**src/rtl/prog_run_ctrl.sv**
```systemverilog
// Run-control sequencer: copies prog_len ROM words into instruction memory, pulses dp_start, then paces the datapath via dp_ce.
// Write pipeline is one register behind rom_addr; there is no backpressure, and abort returns to IDLE from any state on the next edge.
module prog_run_ctrl #(
    parameter int ADDR_W = 12,
    parameter int INST_W = 16,
    parameter int CE_DIV = 4
) (
    input  logic              i_clk,
    input  logic              i_rst,
    input  logic              i_go,
    input  logic              i_abort,
    input  logic              i_step_mode,
    input  logic              i_resume,
    input  logic [ADDR_W-1:0] i_prog_len,
    output logic [ADDR_W-1:0] o_rom_addr,
    input  logic [INST_W-1:0] i_rom_data,
    output logic              o_inst_we,
    output logic [ADDR_W-1:0] o_inst_addr,
    output logic [INST_W-1:0] o_inst_wdata,
    output logic              o_dp_start,
    output logic              o_dp_ce,
    input  logic              i_dp_halt,
    output logic              o_busy,
    output logic [2:0]        o_state
);

    localparam logic [2:0] IDLE   = 3'd0;
    localparam logic [2:0] LOAD   = 3'd1;
    localparam logic [2:0] FLUSH  = 3'd2;
    localparam logic [2:0] START  = 3'd3;
    localparam logic [2:0] RUN    = 3'd4;
    localparam logic [2:0] HALTED = 3'd5;
    localparam logic [2:0] STEP   = 3'd6;

    localparam int PACE_W = (CE_DIV > 1) ? $clog2(CE_DIV) : 1;
    localparam logic [PACE_W-1:0] PACE_LAST = PACE_W'(CE_DIV - 1);

    logic [2:0]        r_state;
    logic [2:0]        w_next;
    logic [ADDR_W-1:0] r_rom_addr;
    logic [ADDR_W-1:0] r_prog_len;
    logic              r_inst_we;
    logic [ADDR_W-1:0] r_inst_addr;
    logic [PACE_W-1:0] r_pace;
    logic              r_halt_q;
    logic              w_halt_edge;
    logic              w_load_last;
    logic              w_go_accept;

    assign w_halt_edge = i_dp_halt & ~r_halt_q;
    assign w_load_last = (r_rom_addr == (r_prog_len - ADDR_W'(1)));
    assign w_go_accept = (r_state == IDLE) && i_go && !i_abort;

    always_ff @(posedge i_clk or posedge i_rst) begin
        if (i_rst) begin
            r_state <= IDLE;
        end else begin
            r_state <= w_next;
        end
    end

    // abort dominates; a halt edge is the only thing that can leave RUN otherwise
    always_comb begin
        w_next = r_state;
        if (i_abort) begin
            w_next = IDLE;
        end else begin
            case (r_state)
                IDLE:    if (i_go) w_next = (i_prog_len == '0) ? START : LOAD;
                LOAD:    if (w_load_last) w_next = FLUSH;
                FLUSH:   w_next = START;
                START:   w_next = i_step_mode ? HALTED : RUN;
                RUN:     if (w_halt_edge) w_next = HALTED;
                HALTED:  if (i_resume) w_next = i_step_mode ? STEP : RUN;
                STEP:    w_next = HALTED;
                default: w_next = IDLE;
            endcase
        end
    end

    always_comb begin
        o_dp_start = (r_state == START);
        o_dp_ce    = ((r_state == RUN) && (r_pace == PACE_LAST) && !w_halt_edge)
                   || (r_state == STEP);
        o_busy     = (r_state != IDLE);
        o_state    = r_state;
    end

    always_ff @(posedge i_clk or posedge i_rst) begin
        if (i_rst) begin
            r_rom_addr  <= '0;
            r_prog_len  <= '0;
            r_inst_we   <= 1'b0;
            r_inst_addr <= '0;
            r_pace      <= '0;
            r_halt_q    <= 1'b0;
        end else begin
            if (w_go_accept) begin
                r_rom_addr <= '0;
                r_prog_len <= i_prog_len;
            end else if (r_state == LOAD) begin
                r_rom_addr <= r_rom_addr + ADDR_W'(1);
            end

            // ROM data lands one cycle after its address, so the write trails by one stage
            r_inst_we <= (r_state == LOAD) && !i_abort;
            if (r_state == LOAD) begin
                r_inst_addr <= r_rom_addr;
            end

            if ((r_state == RUN) && (w_next == RUN)) begin
                r_pace <= (r_pace == PACE_LAST) ? '0 : r_pace + PACE_W'(1);
            end else begin
                r_pace <= '0;
            end

            r_halt_q <= i_dp_halt;
        end
    end

    assign o_rom_addr   = r_rom_addr;
    assign o_inst_we    = r_inst_we;
    assign o_inst_addr  = r_inst_addr;
    assign o_inst_wdata = i_rom_data;

endmodule

```
**config.mk**
```make
export PLATFORM = ihp-sg13g2
export DESIGN_NAME = prog_run_ctrl
export DESIGN_NICKNAME = d
export VERILOG_FILES = /design/src/rtl/prog_run_ctrl.sv
export SDC_FILE = /design/constraint.sdc
export NUM_CORES = 1
export LEC_CHECK = 0
export BUFFER_PORTS_ARGS = -buffer_cell sg13g2_buf_2
export CORE_ASPECT_RATIO = 1.2
export CORE_MARGIN = 24
export CORE_UTILIZATION = 56
export CTS_BUF_LIST = sg13g2_buf_16
export DETAILED_ROUTE_END_ITERATION = 10
export PLACE_DENSITY = 0.93
export SYNTH_ARGS = -nofsm -noshare
export SYNTH_HDL_FRONTEND = slang
export SYNTH_SLANG_ARGS = --single-unit
```
**constraint.sdc**
```tcl
create_clock -name i_clk -period 2.47 [get_ports i_clk]
set_input_delay 0.6175 -clock i_clk [delete_from_list [all_inputs] [get_ports i_clk]]
set_output_delay 0.6175 -clock i_clk [all_outputs]
set_load 0.05 [all_outputs]
```
==> summary.log, run 1 <==
qor: detailed_routing.drc_errors_left 0
qor: worst_setup_path.cp_cell_sequence buf_2, nand2b_1, nand3_1, a21oi_1, buf_2
qor: power_and_ir_drop.vdd.ir_drop.worst 4170 µV
qor: detailed_routing.drt-wirelength-per-cell 27.1 µm
qor: power_and_ir_drop.leakage 174 nW
qor: timing.max_clock_freq 598 MHz
qor: global_routing.first_global_vias 1779
qor: cells_and_area.n_fill_cell 304
qor: yosys.netlist_top_cells_area dfrbpq_1 50%, mux2_1 10%, xnor2_1 5.2%, nor2_1 4.9%, buf_1 3.5%
qor: worst_setup_path.required_arrival_time_at_the_worst_endpoint 1.85 ns
qor: floorplanning.full_die_area 18100 µm²
qor: clocking.clock_network_latency_to_the_later_pin_of_the_worst_skew_pair 0.16 ns
qor: clocking.cts.htree.levels 3
qor: yosys.synth_seq_cells 43
qor: timing.fin_crit 1.67 ns
qor: timing.timing.clock.skew 0.00351 ns
qor: detailed_routing.routed-via-count 1723
qor: worst_setup_path.timing.critical_path.slowest_stage_cell buf_2
qor: place.place_area 4550 µm²
qor: yosys.post_synth_most_frequent_cells 43 x dfrbpq_1, 28 x nor2_1, 23 x mux2_1, 20 x buf_1, 15 x xnor2_1
qor: timing.slew_viol_final 0
qor: global_routing.grt_max_degree 9
qor: cells_and_area.share_of_final_layout_standard_cells_stronger_than_drive_strength_1 22.9%
qor: detailed_routing.route.metal4.wl 228 µm
qor: timing.slew-limit-headroom 85.9%
qor: yosys.syn_inst 234
qor: cells_and_area.finalNonFillerCells 288
qor: floorplanning.row_cnt 24
qor: timing.timing.hold.ws 0.279 ns
qor: worst_hold_path.worstHoldPathType flop to flop
qor: clocking.cts_resized 0
qor: global_routing.grt_pass1_wl 12200 µm
qor: yosys.synth.avg_cell_area 17.9 µm²
qor: worst_setup_path.setup.worst_path.start_class input pin
qor: yosys.synthesis.area 4180 µm²
qor: timing.finalHoldViolCount 0
qor: worst_setup_path.setup.worst_path.start i_dp_halt
qor: place.post-dp-hpwl 6260 µm
qor: detailed_routing.drt-pass1-iter-count 4
qor: detailed_routing.detailed_router_s_first_iteration_violation_count 146
qor: floorplanning.die_y 143 µm
qor: yosys.synth_largest_type_area_fraction 50.4%
qor: worst_hold_path.min-delay-start r_pace[0]
qor: floorplanning.tap-cell-count 0
qor: yosys.synthMostInstantiatedCell dfrbpq_1
qor: detailed_routing.drt.antenna.violating_nets 0
qor: clocking.max-clock-path-buffers 2
qor: place.place_inst 274
qor: clocking.cts-root-buf buf_16
qor: floorplanning.die-width 127 µm
qor: detailed_routing.finalWirelength 7810 µm
qor: yosys.yosys_warnings 1
qor: global_routing.grt.overflow.total 0
qor: worst_setup_path.critical_path.max_stage_delay 0.16 ns
qor: worst_setup_path.path_common_cell buf_2
qor: timing.grt_setup_unrepaired no
qor: timing.layout_worst_path_cycle_share 67.7%
qor: worst_setup_path.timing_worst_setup_path_type input pin to primary output
qor: yosys.postSynthNetCount 269
qor: power_and_ir_drop.powerDensity 438 nW/µm²
qor: clocking.tritoncts done
qor: clocking.cts_made_buffers 9
qor: place.globalplace.congestion 0.508
qor: yosys.yosys.cell_types.count 31
qor: clocking.cts.reportedPaths.clkPinSlew 0.02 ns
qor: worst_setup_path.end_kind primary output
qor: timing.worst-slew-pin-transition 0.353 ns
qor: worst_setup_path.critPathArrivalTime 1.05 ns
qor: detailed_routing.drt-metal2-wl 4460 µm
qor: timing.max_fanout_violation_count 0
qor: floorplanning.io_pins 82
qor: timing.totalNegativeSetupSlack 0 ns
qor: worst_setup_path.critical_path.reg2reg.startpoint r_prog_len[0]
qor: yosys.synth_largest_area_cell dfrbpq_1
qor: global_routing.groute.usage.overall 6.28%
qor: cells_and_area.design.final.nets 320
qor: clocking.holdBufCountCts 0
qor: cells_and_area.area_growth 19.3%
qor: floorplanning.floorplan.initialDensity 58.5%
qor: global_routing.antenna_violations_before_repair 0
qor: clocking.cts.repair_timing.setup_buffer_count 0
qor: cells_and_area.antenna_cells_inserted 0
qor: timing.setup_viol_count_final 0
qor: cells_and_area.final_design_area_no_fill 4990 µm²
qor: detailed_routing.routed_via_density 5.98
qor: worst_setup_path.cp_buf_inv_count 2
qor: worst_setup_path.crit_fanout 2
qor: detailed_routing.detailroute.wirelength.metal3 3120 µm
qor: worst_setup_path.critical-path-top-delay-family buffers and inverters
qor: floorplanning.placeableCoreArea 7140 µm²
qor: flow_run.max_cap_viol_count 0
qor: place.io_buffers 49
qor: outcome.status completed
qor: clocking.cts_sinks 43
qor: yosys.dominantRegCellSynth dfrbpq_1
qor: yosys.sequential_element_share_of_the_synthesized_area 50.4%
==> area by class of cell <==
| class | count | area, µm² | area share [%] |
|---|---|---|---|
| Clock inverter | 5 | 27.2 | 0.546 |
| Inverter | 11 | 59.9 | 1.20 |
| Clock buffer | 9 | 408 | 8.18 |
| Multi-Input combinational cell | 159 | 1850 | 37.2 |
| Sequential cell | 43 | 2110 | 42.2 |
| Timing Repair Buffer | 61 | 532 | 10.7 |
==> worst paths after layout <==
kind	endpoint	slack, ns	depth (start not counted)
setup / recovery	o_dp_ce	0.80	5
hold / removal	r_pace[0]	0.28	1
setup reg to reg	o_state[0]	1.07	6
hold reg to reg	r_pace[0]	0.28	1
max in group asynchronous	o_inst_addr[4]	1.18	4
min in group asynchronous	r_prog_len[10]	0.77	2
==> kinds of logic after synthesis <==
kind of cell    synth area share [%]
xor+xnor                        8.33
buf+inv                         5.25
flops                           50.4
mux                             10.5
compound gates                  3.39
simple gates                    22.2
==> power breakdown <==
| part | switching, mW | internal [mW] |
|---|---|---|
| clock | 0.208 | 0.534 |
| combinational | 0.181 | 0.135 |
| sequential | 0.0709 | 1.06 |
==> through the flow <==
step                      power, mW  utilization, %  worst slack (ns)
after CTS                      2.20            69.8             0.793
final                          2.19            69.8             0.798
after detailed placement       1.45            63.7             0.798
after global routing           2.27            69.8             0.726
after global placement         1.44            63.7             0.808
after floorplan                1.38               -             0.769
==> sequential cells by signal (all words and copies together) (netlist names) <==
signal and count:
o_inst_we 1, o_rom_addr 12, o_inst_addr 12, r_prog_len 12
o_state 3, r_halt_q 1, r_pace 2
==> cell usage in the layout (no fill, tap or decap), types with 12 or more instances in the layout <==
| cell | n |
|---|---|
| nand2_1 | 14 |
| nor2_1 | 28 |
| buf_2 | 49 |
| inv_1 | 16 |
| mux2_1 | 23 |
| xnor2_1 | 15 |
| dfrbpq_1 | 43 |
| buf_1 | 12 |
==> per-layer routing <==
| layer | share of wire [%] | up-vias | track usage, % |
|---|---|---|---|
| Metal1 | - | 929 | - |
| Metal5 | 0 | - | 0 |
| Metal3 | 40 | 44 | 8.45 |
| Metal4 | 2.9 | 0 | 0.131 |
| Metal2 | 57 | 750 | 17.7 |
Power figures use the tool's default switching activity.
==> run 2, diff against run 1 <==
- CORE_UTILIZATION: 56 -> 52
- PLACE_DENSITY: 0.93 -> 0.88
- clock period: 2.47 -> 1.6 ns (I/O delays scaled with it)
==> run 2 against run 1 <==
Net effect:
- cell area rose by 0.47%
- sequential share of layout area fell by 0.20 points
- hold slack improved by 0.0026 ns
- via count rose by 0.87%
- setup slack got worse by 0.53 ns
- core utilization fell by 4.9 points
- first-iteration DRC count fell by 27%
- global-route usage fell by 0.79 points
- highest routed layer unchanged
==> summary.log, run 2 (synthesis gave the netlist of run 1 again) <==
qor: clocking.cts_made_buffers 9 [unchanged]
qor: floorplanning.die-width 130 µm [was 127 µm]
qor: clocking.cts.repair_timing.setup_buffer_count 0 [unchanged]
qor: global_routing.grt.overflow.total 0 [unchanged]
qor: power_and_ir_drop.powerDensity 676 nW/µm² [was 438 nW/µm²]
qor: place.post-dp-hpwl 5880 µm [was 6260 µm]
qor: timing.finalWorstSetupSlack 0.269 ns [was 0.798 ns]
qor: flow_run.max_cap_viol_count 0 [unchanged]
qor: detailed_routing.drc_errors_left 0 [unchanged]
qor: timing.totalNegativeSetupSlack 0 ns [unchanged]
qor: place.detailedPlace.worstSlack 0.269 ns [was 0.798 ns]
qor: floorplanning.io_pins 82 [unchanged]
qor: worst_hold_path.min-delay-start r_pace[0] [unchanged]
qor: cells_and_area.antenna_cells_inserted 0 [unchanged]
qor: place.place_inst 277 [was 274]
qor: worst_setup_path.critical_path.reg2reg.startpoint r_prog_len[0] [unchanged]
qor: worst_hold_path.hold_end r_pace[0] [unchanged]
qor: worst_setup_path.reg2reg_setup_slack 0.27 ns [was 1.07 ns]
qor: global_routing.grt_max_degree 9 [unchanged]
qor: clocking.cts_resized 0 [unchanged]
qor: clocking.clock_network_latency_to_the_later_pin_of_the_worst_skew_pair 0.16 ns [about the same]
qor: worst_setup_path.setup.worst_path.start_class flop [was input pin]
qor: timing.slew-limit-headroom 90.1% [was 85.9%]
qor: clocking.cts_sinks 43 [unchanged]
qor: detailed_routing.routed_via_density 5.97 [was 5.98]
qor: timing.max_fanout_violation_count 0 [unchanged]
qor: timing.setup_viol_count_final 0 [unchanged]
qor: place.globalplace.congestion 0.488 [was 0.508]
qor: detailed_routing.routed-via-count 1738 [was 1723]
qor: power_and_ir_drop.leakage 202 nW [was 174 nW]
qor: power_and_ir_drop.post-layout-total-power 3.39 mW [was 2.19 mW]
qor: timing.grt_setup_unrepaired no [unchanged]
qor: clocking.holdBufCountCts 0 [unchanged]
qor: timing.slew_viol_final 0 [unchanged]
qor: worst_setup_path.critPathArrivalTime 1.37 ns [was 1.05 ns]
qor: floorplanning.floorplan.initialDensity 54.2% [was 58.5%]
qor: cells_and_area.layout.cells.most_common_list 50 x buf_2, 43 x dfrbpq_1, 28 x nor2_1, 23 x mux2_1, 16 x inv_1 [was 49 x buf_2, 43 x dfrbpq_1, 28 x nor2_1, 23 x mux2_1, 16 x inv_1]
qor: floorplanning.placeableCoreArea 7710 µm² [was 7140 µm²]
qor: timing.worst-slew-pin-transition 0.249 ns [was 0.353 ns]
qor: detailed_routing.drt-pass1-iter-count 4 [unchanged]
qor: clocking.tritoncts done [unchanged]
qor: timing.layout_worst_path_cycle_share 83.2%
qor: place.place_area 4580 µm² [was 4550 µm²]
qor: timing.fin_crit 1.33 ns
qor: clocking.cts-root-buf buf_16 [unchanged]
qor: timing.max_clock_freq 751 MHz
qor: worst_setup_path.reg2regPathDepth 6 [unchanged]
qor: timing.finalHoldViolCount 0 [unchanged]
qor: cells_and_area.finalNonFillerCells 291 [was 288]
qor: detailed_routing.drt.antenna.violating_nets 0 [unchanged]
qor: outcome.status completed [unchanged]
qor: clocking.cts.reportedPaths.clkPinSlew 0.02 ns [about the same]
qor: worst_setup_path.required_arrival_time_at_the_worst_endpoint 1.64 ns [was 1.85 ns]
qor: worst_setup_path.timing_worst_setup_path_type flop to flop [was input pin to primary output]
qor: detailed_routing.detailed_router_s_first_iteration_violation_count 107 [was 146]
qor: global_routing.groute.usage.overall 5.49% [was 6.28%]
qor: global_routing.first_global_vias 1762 [was 1779]
qor: floorplanning.row_cnt 25 [was 24]
qor: worst_setup_path.r2r_end o_state[0] [unchanged]
qor: worst_setup_path.end_kind flop [was primary output]
qor: clocking.max-clock-path-buffers 2 [unchanged]
qor: detailed_routing.finalWirelength 7470 µm [was 7810 µm]
qor: cells_and_area.share_of_final_layout_standard_cells_stronger_than_drive_strength_1 23.0% [was 22.9%]
qor: timing.timing.hold.ws 0.282 ns [was 0.279 ns]
qor: floorplanning.die_y 146 µm [was 143 µm]
qor: cells_and_area.n_fill_cell 377 [was 304]
qor: timing.timing.clock.skew 0.00253 ns [was 0.00351 ns]
qor: clocking.cts.htree.levels 3 [unchanged]
qor: cells_and_area.final_design_area_no_fill 5010 µm² [was 4990 µm²]
qor: global_routing.antenna_violations_before_repair 0 [unchanged]
qor: floorplanning.full_die_area 19000 µm² [was 18100 µm²]
qor: power_and_ir_drop.vdd.ir_drop.worst 4990 µV [was 4170 µV]
qor: place.io_buffers 49 [unchanged]
qor: detailed_routing.drt-wirelength-per-cell 25.7 µm [was 27.1 µm]
qor: floorplanning.tap-cell-count 0 [unchanged]
qor: cells_and_area.final_common_cell buf_2 [unchanged]
qor: worst_setup_path.crit_fanout 8 [was 2]
qor: cells_and_area.finish.utilization 65.0% [was 69.8%]
qor: cells_and_area.design.final.nets 323 [was 320]
qor: worst_hold_path.worstHoldPathType flop to flop [unchanged]
qor: worst_hold_path.worstHoldPathCells 1 [unchanged]
qor: cells_and_area.area_growth 19.9% [was 19.3%]
qor: global_routing.grt_pass1_wl 11700 µm [was 12200 µm]
-- run 2: changes by cell type in the layout (fill, tap and decap cells not counted), sizes merged --
cell  delta
buf      +3
-- run 2: worst max path at each step --
| stage | from | end | cells past startpoint |
|---|---|---|---|
| 6_report | r_prog_len[0] | o_state[0] | 6 |
| 5_1_grt | r_prog_len[0] | o_state[0] | 6 |
| 4_1_cts | r_prog_len[0] | o_state[0] | 6 |
| 3_5_place_dp | r_prog_len[0] | o_state[0] | 6 |
| 3_3_place_gp | r_prog_len[0] | o_state[0] | 6 |
| 2_1_floorplan | i_rst | o_inst_addr[0] | 1 |
-- run 2: final cells by class --
| class | instances | area, µm² | share of cell area [%] |
|---|---|---|---|
| timing repair buffer | 64 | 555 | 11.1 |
| inverter | 11 | 59.9 | 1.19 |
| multi-input combinational | 159 | 1850 | 37.0 |
| sequential | 43 | 2110 | 42.0 |
| clock inverter | 5 | 27.2 | 0.543 |
| clock buffer | 9 | 408 | 8.15 |
-- run 2: metal layers --
layer | GRT usage, % | vias up | wire length [µm]
Metal2 | 14.2 | 781 | 4140
Metal3 | 8.44 | 25 | 3210
Metal1 | - | 932 | -
Metal4 | 0 | 0 | 126
Metal5 | 0 | - | 0
-- run 2: worst max-delay path, stage by stage, from the launching register on --
cell	delay (ns)
dfrbpq_1	0.23
nor4_2	0.25
nand4_1	0.24
or3_2	0.23
nand4_1	0.07
and4_1	0.16
nor3_1	0.04
-- run 2: power breakdown --
part | total, mW | switching [mW] | internal, mW
registers | 1.74 | 0.108 | 1.63
clock network | 1.16 | 0.333 | 0.825
logic | 0.487 | 0.278 | 0.210
==> run 3, diff against run 2 <==
- CORE_UTILIZATION: 52 -> 47
- PLACE_DENSITY: 0.88 -> 0.84
- clock period: 1.6 -> 1.2 ns (I/O delays scaled with it)
==> run 3 against run 2 <==
Net effect:
- the flow now finishes with violations (negative setup slack)
- register-to-register slack worse by 0.29 ns
- global-route usage is 0.34 points higher
- die area is 6.9% higher
- clock-buffer cell count stayed put
==> summary.log, run 3 (synthesis gave the netlist of run 1 again) <==
qor: outcome.status complete, but fails checks [was completed]
qor: outcome.failed_checks negative setup slack
qor: timing.worst-slew-pin-transition 0.221 ns [was 0.249 ns]
qor: global_routing.first_global_vias 1906 [was 1762]
qor: worst_setup_path.crit_fanout 5 [was 8]
qor: detailed_routing.drt.antenna.violating_nets 0 [unchanged]
qor: cells_and_area.share_of_final_layout_standard_cells_stronger_than_drive_strength_1 26.5% [was 23.0%]
qor: global_routing.gr-usage-metal4 0.441% [was 0%]
qor: timing.max_clock_freq 822 MHz [was 751 MHz]
qor: floorplanning.row_cnt 26 [was 25]
qor: cells_and_area.design.final.nets 358 [was 323]
qor: cells_and_area.finalNonFillerCells 328 [was 291]
qor: timing.timing.hold.ws 0.234 ns [was 0.282 ns]
qor: detailed_routing.finalWirelength 8590 µm [was 7470 µm]
qor: flow_run.max_cap_viol_count 0 [unchanged]
qor: floorplanning.die-width 134 µm [was 130 µm]
qor: detailed_routing.routed_via_density 5.84 [was 5.97]
qor: cells_and_area.layout.cells.most_common_list 56 x buf_2, 40 x buf_1, 36 x dfrbpq_1, 27 x nor2_1, 23 x mux2_1 [was 50 x buf_2, 43 x dfrbpq_1, 28 x nor2_1, 23 x mux2_1, 16 x inv_1]
qor: detailed_routing.routed-via-count 1917 [was 1738]
qor: floorplanning.full_die_area 20300 µm² [was 19000 µm²]
qor: timing.setup_viol_count_final 1 [was 0]
qor: worst_setup_path.end_kind flop [unchanged]
qor: detailed_routing.drt-metal2-wl 4910 µm [was 4140 µm]
qor: place.place_inst 304 [was 277]
qor: cells_and_area.n_fill_cell 424 [was 377]
qor: cells_and_area.final_common_cell buf_2 [unchanged]
qor: worst_setup_path.timing_worst_setup_path_type flop to flop [unchanged]
qor: place.post-dp-hpwl 6680 µm [was 5880 µm]
qor: cells_and_area.area_growth 27.9% [was 19.9%]
qor: place.io_buffers 49 [unchanged]
qor: timing.finalHoldViolCount 0 [unchanged]
qor: timing.fin_crit 1.22 ns [was 1.33 ns]
qor: worst_setup_path.reg2reg_setup_slack -0.02 ns [was 0.27 ns]
qor: detailed_routing.route.metal4.wl 375 µm [was 126 µm]
qor: power_and_ir_drop.post-layout-total-power 4.62 mW [was 3.39 mW]
qor: global_routing.gr-usage-metal3 8.13% [was 8.44%]
qor: worst_setup_path.required_arrival_time_at_the_worst_endpoint 1.24 ns [was 1.64 ns]
qor: timing.slew_viol_final 0 [unchanged]
qor: timing.slew-limit-headroom 91.2% [was 90.1%]
qor: timing.max_fanout_violation_count 0 [unchanged]
qor: detailed_routing.drt-wirelength-per-cell 26.2 µm [was 25.7 µm]
qor: power_and_ir_drop.vdd.ir_drop.worst 5500 µV [was 4990 µV]
qor: worst_setup_path.critPathArrivalTime 1.26 ns [was 1.37 ns]
qor: clocking.cts.htree.levels 3 [unchanged]
qor: place.globalplace.congestion 0.497 [was 0.488]
qor: clocking.cts.reportedPaths.clkPinSlew 0.02 ns [about the same]
qor: clocking.cts-root-buf buf_16 [unchanged]
qor: global_routing.antenna_violations_before_repair 0 [unchanged]
qor: clocking.cts_sinks 43 [unchanged]
qor: cells_and_area.antenna_cells_inserted 0 [unchanged]
qor: clocking.clock_network_latency_to_the_later_pin_of_the_worst_skew_pair 0.16 ns [about the same]
qor: clocking.tritoncts done [unchanged]
qor: detailed_routing.detailed_router_s_first_iteration_violation_count 118 [was 107]
qor: floorplanning.floorplan.initialDensity 49.5% [was 54.2%]
qor: global_routing.grtUsagemetal2 15.6% [was 14.2%]
qor: global_routing.grt-busiest-layer Metal2 [unchanged]
qor: clocking.max-clock-path-buffers 2 [unchanged]
qor: floorplanning.placeableCoreArea 8440 µm² [was 7710 µm²]
qor: power_and_ir_drop.leakage 232 nW [was 202 nW]
qor: global_routing.groute.usage.overall 5.84% [was 5.49%]
qor: timing.finalWorstSetupSlack -0.0168 ns [was 0.269 ns]
qor: floorplanning.die_y 151 µm [was 146 µm]
qor: global_routing.grt.overflow.total 0 [unchanged]
qor: timing.layout_worst_path_cycle_share 101% [was 83.2%]
qor: global_routing.grt_pass1_wl 13100 µm [was 11700 µm]
qor: worst_setup_path.setup.worst_path.start_class flop [unchanged]
qor: clocking.holdBufCountCts 0 [unchanged]
qor: clocking.cts_made_buffers 9 [unchanged]
qor: detailed_routing.detailroute.wirelength.metal3 3310 µm [was 3210 µm]
qor: power_and_ir_drop.powerDensity 863 nW/µm² [was 676 nW/µm²]
qor: floorplanning.tap-cell-count 0 [unchanged]
qor: timing.timing.clock.skew 0.00201 ns [was 0.00253 ns]
qor: worst_hold_path.worstHoldPathType input pin to flop [was flop to flop]
qor: floorplanning.io_pins 82 [unchanged]
qor: detailed_routing.drt-pass1-iter-count 4 [unchanged]
qor: timing.grt_setup_unrepaired yes [was no]
qor: global_routing.grt_max_degree 9 [unchanged]
qor: detailed_routing.drc_errors_left 0 [unchanged]
run 3: cell count changes in the layout (fill, tap and decap cells not counted), moves of 2 or more:
| cell | before | now |
|---|---|---|
| buf_2 | 50 | 56 |
| buf_4 | 0 | 2 |
| buf_1 | 14 | 40 |
| dfrbpq_2 | 0 | 7 |
| dfrbpq_1 | 43 | 36 |
run 3: timing repair:
item	in CTS	in global routing
endpoints found under the setup margin	4	11
pin swaps	4	5
setup buffers	1	8
gates resized for setup	5	8
run 3: final cells by class:
class / count / area, µm² / area share, %
clock buffer: 9 / 408 / 7.64
inverter: 11 / 61.7 / 1.15
timing repair buffer: 99 / 851 / 15.9
sequential: 43 / 2120 / 39.6
clock inverter: 7 / 38.1 / 0.713
multi-input combinational: 159 / 1870 / 34.9
run 3: worst paths after layout:
| kind | startpoint | end | cells past startpoint |
|---|---|---|---|
| worst max-delay path | r_prog_len[1] | o_state[0] | 7 |
| worst min-delay path | i_dp_halt | r_halt_q | 1 |
| worst max register to register | r_prog_len[1] | o_state[0] | 7 |
| worst min register to register | r_pace[0] | r_pace[0] | 1 |
| max in group asynchronous | i_rst | o_inst_addr[8] | 3 |
| min in group asynchronous | i_rst | o_rom_addr[9] | 2 |
run 3: report_power, final:
part / switching [mW] / internal [mW]
combinational: 0.458 / 0.325
clock: 0.456 / 1.11
sequential: 0.0889 / 2.18
total: 1.00 / 3.61
run 3: per-stage QoR:
step	worst slack, ns	TNS (ns)	util, %	cell area [µm²]
floorplan	-0.0482	-0.0599	-	4190
global placement	0.0403	0	56.7	4780
detailed placement	-0.0796	-0.117	56.7	4780
CTS	0.00153	0	62.1	5250
global route	-0.0838	-0.142	63.3	5350
finish	-0.0168	-0.0168	63.3	5350
run 3: critical path: stages, from the launching register on:
cell	delay, ns
dfrbpq_2	0.19
buf_1	0.08
or4_2	0.25
nor3_1	0.11
xnor2_1	0.08
a221oi_1	0.14
and4_1	0.19
nor3_1	0.05
run 3: metal layers:
| metal | part of all wire (%) | vias up |
|---|---|---|
| Metal3 | 38 | 75 |
| Metal5 | 0 | - |
| Metal4 | 4.4 | 0 |
| Metal1 | - | 1006 |
| Metal2 | 57 | 836 |
